File: src/rtl/piradspi_cmd_arbiter.sv
// Round-robin arbiter that multiplexes NREQ SPI command streams onto one
// command channel, with owner lock, burst limit and idle-lock timeout.
module piradspi_cmd_arbiter #(
    parameter int NREQ         = 4,
    parameter int CMD_WIDTH    = 64,
    parameter int MAX_BURST    = 8,
    parameter int LOCK_TIMEOUT = 16,
    localparam int SW          = (NREQ > 1) ? $clog2(NREQ) : 1
) (
    input  logic                      aclk,
    input  logic                      aresetn,
    input  logic [NREQ-1:0]           req_valid,
    output logic [NREQ-1:0]           req_ready,
    input  logic [NREQ*CMD_WIDTH-1:0] req_cmd,
    input  logic [NREQ-1:0]           req_lock,
    output logic                      cmd_valid,
    input  logic                      cmd_ready,
    output logic [CMD_WIDTH-1:0]      cmd,
    output logic [SW-1:0]             cmd_src,
    output logic [NREQ-1:0]           grant,
    output logic                      busy
);

    localparam int BW = (MAX_BURST > 0) ? $clog2(MAX_BURST + 1) : 1;
    localparam int IW = (LOCK_TIMEOUT > 0) ? $clog2(LOCK_TIMEOUT + 1) : 1;

    typedef enum logic {IDLE, OWN} state_t;

    state_t          state_q, state_d;
    logic [SW-1:0]   owner_q, owner_d;
    logic [SW-1:0]   last_q, last_d;
    logic [BW-1:0]   burst_cnt_q, burst_cnt_d;
    logic [IW-1:0]   idle_cnt_q, idle_cnt_d;

    logic            pick_found;
    logic [SW-1:0]   pick_idx;
    logic            own_valid, own_lock, xfer;
    logic            burst_room, idle_hit, release_own;

    // Search starts just past the previous owner so it ends up lowest priority.
    always_comb begin
        pick_found = 1'b0;
        pick_idx   = '0;
        for (int k = 1; k <= NREQ; k++) begin
            logic [SW-1:0] cand;
            cand = SW'((int'(last_q) + k) % NREQ);
            if (!pick_found && req_valid[cand]) begin
                pick_found = 1'b1;
                pick_idx   = cand;
            end
        end
    end

    assign busy       = (state_q == OWN);
    assign cmd_src    = owner_q;
    assign own_valid  = req_valid[owner_q];
    assign own_lock   = req_lock[owner_q];
    assign cmd        = req_cmd[owner_q*CMD_WIDTH +: CMD_WIDTH];
    assign xfer       = cmd_valid & cmd_ready;
    assign burst_room = (MAX_BURST == 0) || (int'(burst_cnt_q) + 1 < MAX_BURST);
    assign idle_hit   = (LOCK_TIMEOUT != 0) && (int'(idle_cnt_q) + 1 == LOCK_TIMEOUT);

    always_comb begin
        grant     = '0;
        req_ready = '0;
        cmd_valid = 1'b0;
        if (busy) begin
            grant[owner_q]     = 1'b1;
            req_ready[owner_q] = cmd_ready;
            cmd_valid          = own_valid;
        end
    end

    always_comb begin
        state_d     = state_q;
        owner_d     = owner_q;
        last_d      = last_q;
        burst_cnt_d = burst_cnt_q;
        idle_cnt_d  = idle_cnt_q;
        release_own = 1'b0;
        case (state_q)
            IDLE: begin
                if (pick_found) begin
                    state_d     = OWN;
                    owner_d     = pick_idx;
                    burst_cnt_d = '0;
                    idle_cnt_d  = '0;
                end
            end
            OWN: begin
                if (xfer) begin
                    idle_cnt_d  = '0;
                    burst_cnt_d = (&burst_cnt_q) ? burst_cnt_q : burst_cnt_q + 1'b1;
                    release_own = !(own_lock && burst_room);
                end else if (!own_valid) begin
                    if (!own_lock) begin
                        release_own = 1'b1;
                    end else begin
                        idle_cnt_d  = (&idle_cnt_q) ? idle_cnt_q : idle_cnt_q + 1'b1;
                        release_own = idle_hit;
                    end
                end
                // valid without ready falls through: hold for stream stability
                if (release_own) begin
                    state_d = IDLE;
                    last_d  = owner_q;
                end
            end
            default: state_d = IDLE;
        endcase
    end

    always_ff @(posedge aclk or negedge aresetn) begin
        if (!aresetn) begin
            state_q     <= IDLE;
            owner_q     <= '0;
            last_q      <= SW'(NREQ - 1);
            burst_cnt_q <= '0;
            idle_cnt_q  <= '0;
        end else begin
            state_q     <= state_d;
            owner_q     <= owner_d;
            last_q      <= last_d;
            burst_cnt_q <= burst_cnt_d;
            idle_cnt_q  <= idle_cnt_d;
        end
    end

`ifndef SYNTHESIS
    a_grant_onehot0: assert property (@(posedge aclk) disable iff (!aresetn)
        $onehot0(grant));
    a_ready_onehot0: assert property (@(posedge aclk) disable iff (!aresetn)
        $onehot0(req_ready));
    a_cmd_stable: assert property (@(posedge aclk) disable iff (!aresetn)
        (cmd_valid && !cmd_ready) |=> $stable(cmd));
`endif

endmodule

File: config.mk
export PLATFORM = asap7
export DESIGN_NAME = piradspi_cmd_arbiter
export DESIGN_NICKNAME = d
export VERILOG_FILES = /design/src/rtl/piradspi_cmd_arbiter.sv
export SDC_FILE = /design/constraint.sdc
export NUM_CORES = 1
export LEC_CHECK = 0
export ABC_AREA = 0
export BUFFER_PORTS_ARGS = -buffer_cell BUFx2_ASAP7_75t_R
export CORE_ASPECT_RATIO = 0.75
export CORE_MARGIN = 1
export CORE_UTILIZATION = 38
export CORNER = BC
export DETAILED_ROUTE_END_ITERATION = 8
export PLACE_DENSITY_LB_ADDON = 0.1
export SKIP_LAST_GASP = 1
export SLEW_MARGIN = 20
export SYNTH_ARGS = -nofsm -noshare
export SYNTH_HDL_FRONTEND = slang
export SYNTH_SLANG_ARGS = --single-unit
File: constraint.sdc
# times in ps, capacitances in fF
create_clock -name aclk -period 165 [get_ports aclk]
set_input_delay 16.5 -clock aclk [delete_from_list [all_inputs] [get_ports aclk]]
set_output_delay 16.5 -clock aclk [all_outputs]
set_load 0.5 [all_outputs]
# Word-level counts from Yosys, hierarchy flattened
# Index checks and enable logic that the tools add are counted.
dict set report word_totals {
  reg_bits 14
  inputBits 267
  output_inout_bits 76
  elab_cells 88
}
dict set report op_classes {
  add_sub_neg 8
  n_lt_le_gt_ge 7
  eq_ne 7
  shifts 1
  muxes 42
  bitwise 3
  reduce_logical 15
}
# op n
set ops {}
lappend ops {{256-bit by 9-bit indexed part select with 64-bit output} 1}
lappend ops {{5-bit two-way mux} 5}
lappend ops {{4-bit two-way mux} 5}
lappend ops {{1-bit two-way mux} 18}
lappend ops {{2-bit by 3-bit less-than comparator with 1-bit output (second input constant)} 5}
lappend ops {{1-bit binary-select mux with 2-bit select} 6}
lappend ops {{5-bit one-hot mux with 2 select lines} 1}
lappend ops {{2-bit two-way mux} 4}
lappend ops {{4-bit one-hot mux with 2 select lines} 1}
lappend ops {{4-bit AND reduction} 2}
lappend ops {{5-bit by 1-bit adder with 6-bit output (second input constant)} 1}
lappend ops {{6-bit by 5-bit equality test with 1-bit output (second input constant)} 1}
lappend ops {{4-bit by 1-bit adder with 5-bit output (second input constant)} 1}
lappend ops {{5-bit by 1-bit adder with 5-bit output (second input constant)} 1}
lappend ops {{1-bit logical AND} 5}
lappend ops {{5-bit by 4-bit less-than comparator with 1-bit output (second input constant)} 1}
lappend ops {{5-bit AND reduction} 1}
lappend ops {{2-bit by 1-bit adder with 2-bit output (second input constant)} 2}
lappend ops {{2-bit adder (second input constant)} 2}
lappend ops {{4-bit by 1-bit adder with 4-bit output (second input constant)} 1}
lappend ops {{4-bit AND} 1}
lappend ops {{1-bit zero test} 4}
lappend ops {{2-bit inequality test (second input constant)} 2}
lappend ops {{2-bit AND reduction} 2}
lappend ops {{other kinds (10)} 10}

# Longest topological paths before layout
# Gate-level depths: netlist (run 1).
dict set report depth {
  depth_word 15
  mapped_depth 7
  mapped_depth_nobuf 5
}

# Least setup slack after synthesis (run 1)
# Ideal clock, no wire load.
dict set report synth_timing {
  path_type {reg-to-output}
  start {reg owner_q[0] (netlist: cmd_src[0])}
  end {out cmd[0]}
  arrival_time_ps 167.1
  required_ps 148.5
  setup_slack_ps -18.6
  stages_incl_launch_ff 8
  n_path_buf 4
  cell_sequence {DFFASRHQNx1 > BUFx6f > BUFx3 > BUFx2 > BUFx2 > AND2x2 > AO21x1 > OA21x2}
}
dict set report synth_via {
  elab_chain_cells 1
}
# item line_no
set synth_rtl {}
lappend synth_rtl {{start, declared} 30} ;# logic [SW-1:0] owner_q, owner_d;
lappend synth_rtl {{start signal, assigned} 122} ;# owner_q <= owner_d;
lappend synth_rtl {{256-bit by 9-bit indexed part select with 64-bit output} 58} ;# assign cmd = req_cmd[owner_q*CMD_WIDTH +: CMD_WIDTH];
lappend synth_rtl {{end, declared} 18} ;# output logic [CMD_WIDTH-1:0] cmd,
# No other way between the ends.

# Worst setup path after layout (run 1)
dict set report layout_timing {
  start {reg owner_q[0] (netlist: cmd_src[0])}
  end {out cmd[60]}
}
# The elaborated chain is that of the path after synthesis.

==> results of run 1 <==
power by group through the flow:
stage	clock network (mW)	logic (mW)	registers, mW
3_5_place_dp	0	3.58	0.229
2_1_floorplan	0	2.67	0.249
5_1_grt	0.0884	4.16	0.231
4_1_cts	0.0842	3.90	0.228
6_report	0.0842	4.00	0.228
3_3_place_gp	0	3.55	0.230
flip-flops by register name, summed over array words and instances, names as in the netlist:
signal and flops:
idle_cnt_q 5, last_q 2, cmd_src 2, busy 1, burst_cnt_q 4
what timing repair did:
action | 4_1_cts | 5_1_grt
resized for setup | 57 | 9
setup endpoints to repair | 87 | 87
pin swaps | 21 | 3
setup buffers | 9 | 1
hold buffers | 4 | 0
cloned | 5 | 2
endpoints found under the hold margin | 14 | 0
worst max-delay path: cells and delay by family, from the launching register on:
family / cells / cell delay, ps
flip-flops: 1 / 43
AND/OR/NAND/NOR: 1 / 20
buffers and inverters: 4 / 71
AO/OA/AOI/OAI: 2 / 32
routing by layer:
layer | routed length (µm) | GRT usage, %
M6 | 0 | 0
M4 | 401 | 6.76
M2 | 661 | 26.1
M7 | 0 | 0
M3 | 923 | 24.0
M5 | 181 | 5.94
layout make-up:
class	count	area, µm²	area share (%)
clock buffers	3	0.306	0.352
inverters	24	1.15	1.33
multi-input cells	467	44.7	51.5
flip-flops and latches	14	5.31	6.11
well taps	74	2.16	2.48
tie cells	14	0.612	0.704
repair buffers	397	32.6	37.6
logic make-up (layout without fill, tap and decap cells):
logic type	Yosys count	count (layout)	synth area share, %
buffers and inverters	72	424	9.04
AND/OR/NAND/NOR	237	237	39.0
AO/OA/AOI/OAI	230	230	42.0
flip-flops	14	14	9.92
other	1	14	0.0817
path summary, 6_finish.rpt:
check | startpoint | endpoint | slack, ps | depth (start not counted)
worst max-delay path | cmd_src[0] | cmd[60] | -69 | 7
worst min-delay path | aresetn | last_q[1] | 10 | 4
worst max register to register | cmd_src[0] | idle_cnt_q[3] | -54 | 8
worst min register to register | burst_cnt_q[3] | burst_cnt_q[3] | 42 | 1
max in group asynchronous | aresetn | burst_cnt_q[1] | 117 | 5
min in group aclk | req_valid[0] | cmd_src[0] | 16 | 4
synth_stat cells, drive strengths merged:
cell type	count	area share, %
AND2	134	22
AO21	131	21
OA21	73	14
OR2	68	11
BUF	48	7.0
INV	24	2.0
DFFASRHQN	14	9.9
NAND2	10	1.6
AO221	8	2.2
AND3	7	1.1
OR3	7	1.1
OAI21	6	1.3
NOR2	5	0.82
OA211	5	1.1
AND4	3	0.57
AO32	2	0.44
AOI22	2	0.54
OR4	2	0.38
AOI211	1	0.33
NOR3	1	0.30
OA31	1	0.41
OA33	1	0.27
TIEHI	1	0.082
per-stage QoR:
step	utilization [%]	power (mW)	setup WS (ps)
2_1_floorplan	-	2.92	-14.5
3_3_place_gp	59.5	3.78	-29.4
3_5_place_dp	59.5	3.81	-32.0
4_1_cts	62.9	4.22	-58.4
5_1_grt	63.7	4.48	-72.3
6_report	63.7	4.31	-68.9
cell usage in the layout, fill, tap and decap left out, drive strengths merged:
cell | Yosys | routed
OR3 | 7 | 7
AO32 | 2 | 2
AOI211 | 1 | 1
OA21 | 73 | 73
OA211 | 5 | 5
NAND2 | 10 | 10
OA31 | 1 | 1
NOR3 | 1 | 1
AO221 | 8 | 8
INV | 24 | 24
OA33 | 1 | 1
AOI22 | 2 | 2
TIEHI | 1 | 14
OR2 | 68 | 68
BUF | 48 | 400
NOR2 | 5 | 5
OR4 | 2 | 2
AND2 | 134 | 134
AO21 | 131 | 131
OAI21 | 6 | 6
AND4 | 3 | 3
AND3 | 7 | 7
DFFASRHQN | 14 | 14
==> impl_metrics.yaml, run 1 <==
placed_design:
  gp_congestion: 0.595
  hpwl_mm: 1.69
  dpl_cell_area_um2: 81.2
  dp_cells: 969
  io_buffers: 342
finish:
  stdcell_area_um2: 86.9
  drive_gt1_share_pct: 74.8
  syn2layout_area_growth_pct: 62.4
  num-fill-cells: 776
  insertedDiodeCount: 0
  fin_nets: 1188
  final_cells: 993
timing:
  post-route-min-period_ps: 234
  setup_tns_ps: -4894
  period_share_pct: 142
  slew_headroom_pct: 78.3
  tightestPinTransition_ps: 69.3
  finalSetupViolations: 86
  clock_skew_ps: 1.85
  holdWs_ps: 9.57
  worst_slack_ps: -68.9
  drv_slew: 0
  hold_viol: 0
  grt_setup_unrepaired: "true"
  max_freq_mhz: 4270
route:
  drtIter0Drc: 95
  viasPerCell: 6.75
  wire_per_inst_um: 2.18
  via_count: 6705
  drc: 0
  drt_pass1_iterations: 4
  ant_nets: 0
  drt_wl_total_mm: 2.17
min_path:
  min_path_type: "input pin to asynchronous set/reset pin"
cts:
  cts_tree: "done"
  cts_buffer_depth: 2
  clkSinkCount: 14
  clock-root-buffer: "BUFx4"
  cts_max_level: 1
  cts_made_buffers: 3
  insertion_delay_ps: 37
  cts.clk_slew.worst_paths_ps: 14
pwr:
  irDropWorstVdd_mv: 16.3
  internal_power_mw: 2.69
  p_switching_mw: 1.62
  clkPwrFrac_pct: 2.0
  powerDensity_nw_per_um2: 49600
  pwr-share-seq_pct: 5.3
  power_leakage_nw: 60.7
  p_comb_share_pct: 92.8
  p_sw_share_pct: 37.6
worst_setup_path:
  crit_slowest_cell: "DFFASRHQNx1"
  start_kind: "register"
  crit_type: "register to output pin"
  cp_cell_sequence: "BUFx6f -> BUFx3 -> BUFx16f -> AND2x2 -> AO21x1 -> OA21x2 -> BUFx2"
  critPathMaxStageDelay_ps: 43
  arrival_ps: 217
  cp.required_ps: 149
  critical_path.endpoint_type: "output pin"
  path_max_fanout: 31
floorplanning:
  dieWidth_um: 15.7
  dieArea_um2: 193
  core-area_um2: 136
  chipHeight_um: 12.3
  io_pins: 343
  start_util_pct: 39.2
  rows: 37
synth:
  synth_area_um2: 53.5
  ys_warn_count: 1
  synth.distinct_cells: 27
  postSynthAreaPerCell_um2: 0.0966
  syn_inst: 554
  ys_seq_area_share_pct: 9.92
  ys_seq_elements: 14
outcome:
  outcome: "complete, but fails checks"
  failed_checks: "negative setup slack"
global_routing:
  grt_pass1_vias: 6398
  grt_util_all_layers_pct: 12.8
  grt_max_degree: 41
  overflow: 0
  grt_first_pass_wirelength_mm: 3.18
run:
  drv_cap: 0
(Power assumes the default switching activity.)
==> run 2: changes to the inputs <==
MAX_ROUTING_LAYER = M5   (was default)
==> run 2 against run 1 <==
The run still ends with negative setup slack unresolved. Critical path type unchanged. First-iteration DRC count decreased by 7.4%. Final cell count increased by 0.10%. Clock skew is 0.17 ps higher. Non-clock buffer count unchanged. Sequential share of layout area about the same. Largest cell class unchanged. Critical endpoint is now cmd[26]. Power increased by 1.6%.
==> impl_metrics.yaml, run 2 (synthesis gave the netlist of run 1 again) <==
worst_setup_path:
  critPathBufInv: 3
  cp_num_cells: 7
  crit_type: "register to output pin"
  start_kind: "register"
  critPathMaxStageDelay_ps: 46
  cp_cell_sequence: "BUFx6f -> BUFx12f -> AND2x4 -> AO21x1 -> OR2x2 -> OA21x2 -> BUFx2"
  crit_slowest_cell: "DFFASRHQNx1"
  path_max_fanout: 39
  arrival_ps: 217
  crit_path_end: "cmd[26]"
  reg2reg_to: "idle_cnt_q[3]"
  r2r_cells: 8
  critical_path.endpoint_type: "output pin"
  cp.required_ps: 149
  worstReg2RegStart: "cmd_src[0]"
  r2r_slack_ps: -53
  critPathLaunch: "cmd_src[0]"
  crit_family: "buffers and inverters"
route:
  drtIter0Drc: 88
  viasPerCell: 6.65
  wire_per_inst_um: 2.15
  drt_pass1_iterations: 2
  drc: 0
  ant_nets: 0
  drt_wl_total_mm: 2.14
  via_count: 6613
floorplanning:
  rows: 37
  core-area_um2: 136
  dieArea_um2: 193
  start_util_pct: 39.2
  dieWidth_um: 15.7
  chipHeight_um: 12.3
  io_pins: 343
outcome:
  outcome: "complete, but fails checks"
  failed_checks: "negative setup slack"
cts:
  cts_buffer_depth: 2
  clkSinkCount: 14
  cts_tree: "done"
  insertion_delay_ps: 37
  clock-root-buffer: "BUFx4"
  cts_made_buffers: 3
  cts_max_level: 1
  cts.clk_slew.worst_paths_ps: 15
finish:
  mostFrequentLayoutCell: "BUFx2"
  num-fill-cells: 768
  drive_gt1_share_pct: 74.9
  top_register: "idle_cnt_q"
  reg_top3: "idle_cnt_q: 5 flops, burst_cnt_q: 4 flops"
  largest_reg_flops: 5
  syn2layout_area_growth_pct: 63.4
  fin_nets: 1188
  insertedDiodeCount: 0
  seq_area_um2: 5.31
  final_cells: 994
  multi_input_area_um2: 44.9
  stdcell_area_um2: 87.5
  most-common-layout-cells: "BUFx2 (332), AO21x1 (129), AND2x2 (110), OA21x2 (73), OR2x2 (68)"
timing:
  finalSetupViolations: 87
  slew_headroom_pct: 77.9
  period_share_pct: 142
  tightestPinTransition_ps: 70.7
  worst_slack_ps: -68.8
  clock_skew_ps: 2.02
  grt_setup_unrepaired: "true"
  hold_viol: 0
  drv_slew: 0
  max_freq_mhz: 4280
  post-route-min-period_ps: 234
  setup_tns_ps: -4845
placed_design:
  dpl_cell_area_um2: 81.2
  hpwl_mm: 1.69
  post-place-ws_ps: -31.1
  io_buffers: 342
  gp_congestion: 0.631
  dp_cells: 968
global_routing:
  grt_first_pass_wirelength_mm: 3.24
  grt_util_all_layers_pct: 16.9
  grt_pass1_vias: 6463
  grt_max_degree: 40
  overflow: 0
pwr:
  power_leakage_nw: 61.6
  irDropWorstVdd_mv: 16.8
  powerDensity_nw_per_um2: 50100
min_path:
  min_path_type: "input pin to asynchronous set/reset pin"
run:
  drv_cap: 0
## run 2: worst register-to-register path, stage by stage (launching register included)
cell	delay, ps
DFFASRHQNx1	46
BUFx6f	22
BUFx12f	19
BUFx4f	15
NAND2x1	8
OA211x2	23
AOI211x1	20
OAI21x1	26
AO221x1	25
## run 2: metal layers
metal	share of wire [%]	wire [µm]	up-vias	global-route usage (%)
M4	18	377	172	6.70
M6	0	0	0	-
M3	41	883	618	24.0
M2	32	676	3231	26.7
M7	0	0	-	-
M1	-	-	2592	-
M5	9.4	202	0	6.66
## run 2: layout make-up
class                   count  area share (%)
clock buffers               4           0.550
inverters                  24            1.35
multi-input cells         467            51.3
flip-flops and latches     14            6.07
well taps                  74            2.47
tie cells                  14           0.700
repair buffers            397            37.6
## run 2: worst min path at each step
stage	from	endpoint	slack, ps	cells after the start
after floorplan	aresetn	last_q[0]	-9	0
after global placement	aresetn	cmd_src[0]	23	1
after detailed placement	aresetn	burst_cnt_q[1]	23	1
after CTS	aresetn	last_q[1]	7	4
after global routing	aresetn	last_q[1]	9	4
final	aresetn	last_q[1]	7	4
## run 2: power breakdown
part,leakage [nW],total [mW],switching [mW],internal [mW]
registers,1.59,0.230,0.0372,0.193
clock network,0.381,0.116,0.0455,0.0706
logic,59.6,4.04,1.55,2.49
total,61.6,4.38,1.63,2.75
## run 2: repair_timing
| item | CTS | global route |
|---|---|---|
| endpoints found under the hold margin | 14 | 0 |
| pin swaps | 6 | 15 |
| hold buffers | 4 | 0 |
| endpoints found under the setup margin | 87 | 87 |
| cloned | 6 | 1 |
| setup buffers | 11 | 0 |
| gates resized for setup | 50 | 29 |
## run 2: stage by stage
stage	util (%)	hold slack (ps)	total power, mW
2_1_floorplan	-	-9.29	2.92
3_3_place_gp	59.5	22.6	3.78
3_5_place_dp	59.5	22.7	3.82
4_1_cts	63.0	6.63	4.30
5_1_grt	64.1	8.91	4.56
6_report	64.1	7.47	4.38
==> run 3: changes to the inputs <==
CELL_PAD_IN_SITES_DETAIL_PLACEMENT = 2   (was default)
CELL_PAD_IN_SITES_GLOBAL_PLACEMENT = 2   (was default)
CORE_UTILIZATION = 19   (was 38)
==> run 3 against run 2 <==
The flow still finishes with violations (negative setup slack). Critical path depth unchanged. Combinational power up 5.2%. Clock skew down 0.32 ps. Setup slack better by 4.5 ps. Clock power about the same. Non-clock buffer count up 11. Critical path type unchanged. Largest power group unchanged. Highest routed layer unchanged.
==> impl_metrics.yaml, run 3 (synthesis gave the netlist of run 1 again) <==
floorplanning:
  dieArea_um2: 354
  core-area_um2: 277
  chipHeight_um: 16.5
  rows: 53
  start_util_pct: 19.3
  dieWidth_um: 21.4
  io_pins: 343
outcome:
  outcome: "complete, but fails checks"
  failed_checks: "negative setup slack"
finish:
  drive_gt1_share_pct: 75.2
  most-common-layout-cells: "BUFx2 (340), AO21x1 (129), AND2x2 (122), OA21x2 (73), OR2x2 (68)"
  num-fill-cells: 1785
  largest_reg_flops: 5
  fin_nets: 1199
  mostFrequentLayoutCell: "BUFx2"
  finalCoreUtilization_pct: 32.4
  top_register: "idle_cnt_q"
  stdcell_area_um2: 89.8
  syn2layout_area_growth_pct: 67.7
  final_cells: 1037
  insertedDiodeCount: 0
  reg_top3: "idle_cnt_q: 5 flops, burst_cnt_q: 4 flops"
worst_setup_path:
  cp.required_ps: 149
  r2r_slack_ps: -59
  arrival_ps: 213
  critical_path.endpoint_type: "output pin"
  crit_type: "register to output pin"
  path_max_fanout: 23
  start_kind: "register"
timing:
  worst_slack_ps: -64.4
  holdWs_ps: 9.28
  setup_tns_ps: -4878
  tightestPinTransition_ps: 72.3
  drv_slew: 0
  slew_headroom_pct: 77.4
  period_share_pct: 139
  finalSetupViolations: 87
  post-route-min-period_ps: 229
  max_freq_mhz: 4360
  grt_setup_unrepaired: "true"
  hold_viol: 0
  clock_skew_ps: 1.70
placed_design:
  dp_cells: 1005
  io_buffers: 342
  dpl_cell_area_um2: 82.6
  hpwl_mm: 2.26
  gp_congestion: 0.611
run:
  drv_cap: 0
cts:
  cts_made_buffers: 3
  clock-root-buffer: "BUFx4"
  cts_tree: "done"
  insertion_delay_ps: 38
  cts.clk_slew.worst_paths_ps: 15
  cts_buffer_depth: 2
  clkSinkCount: 14
  cts_max_level: 1
global_routing:
  grt_util_all_layers_pct: 12.2
  grtUsagem4_pct: 4.21
  grt_first_pass_wirelength_mm: 4.13
  grt-busiest-layer: "M2"
  gr-usage-m3_pct: 16.7
  overflow: 0
  grt_max_degree: 37
  m2_usage_pct: 20.6
  grt_pass1_vias: 6805
route:
  drc: 0
  drtIter0Drc: 64
  drt_wl_total_mm: 2.88
  ant_nets: 0
  viasPerCell: 6.56
  drt_pass1_iterations: 4
  via_count: 6806
  wire_per_inst_um: 2.78
pwr:
  irDropWorstVdd_mv: 7.80
  powerDensity_nw_per_um2: 51300
  power_leakage_nw: 62.8
min_path:
  min_path_type: "input pin to asynchronous set/reset pin"
-- run 3: critical path: stages, from the launching register on --
cell,delay (ps)
DFFASRHQNx1,49
BUFx6f,23
BUFx6f,21
AND2x2,19
AO21x1,15
OR2x2,16
OA21x2,12
BUFx2,13
-- run 3: layout make-up --
cell class	count	area (µm²)	share of cell area, %
Multi-Input combinational cell	467	44.2	49.2
Timing Repair Buffer	408	34.9	38.9
Sequential cell	14	5.31	5.91
Tap cell	106	3.09	3.44
Inverter	24	1.22	1.36
Tie cell	14	0.612	0.682
Clock buffer	4	0.481	0.536
-- run 3: metrics by stage --
| stage | worst slack, ps | power [mW] |
|---|---|---|
| floorplan | -14.5 | 2.92 |
| global placement | -29.6 | 3.92 |
| detailed placement | -32.4 | 3.95 |
| CTS | -63.5 | 4.55 |
| global route | -71.4 | 4.80 |
| finish | -64.4 | 4.60 |
-- run 3: where the power goes --
part / switching, mW / internal (mW)
logic: 1.66 / 2.60
clock network: 0.0474 / 0.0706
registers: 0.0380 / 0.193
-- run 3: per-layer routing --
layer,wire (µm),part of all wire (%),up-vias
M1,-,-,2614
M2,1130,39,3511
M3,1180,41,497
M4,332,12,184
M5,235,8.2,0
M6,0,0,0
M7,0,0,-
-- run 3: path summary, 6_finish.rpt --
path / from / cells after the start / end
setup / recovery: cmd_src[0] / 7 / cmd[14]
hold / removal: aresetn / 4 / last_q[0]
setup reg to reg: cmd_src[0] / 8 / last_q[0]
hold reg to reg: burst_cnt_q[3] / 1 / burst_cnt_q[3]
max in group asynchronous: aresetn / 5 / cmd_src[1]
min in group aclk: req_valid[0] / 4 / cmd_src[0]
-- run 3: repair_timing --
| item | CTS | global route |
|---|---|---|
| resized for setup | 58 | 18 |
| cloned | 10 | 4 |
| hold buffers | 4 | 0 |
| endpoints found under the hold margin | 14 | 0 |
| endpoints found under the setup margin | 87 | 87 |
| pin swaps | 15 | 4 |
| setup buffers | 10 | 0 |
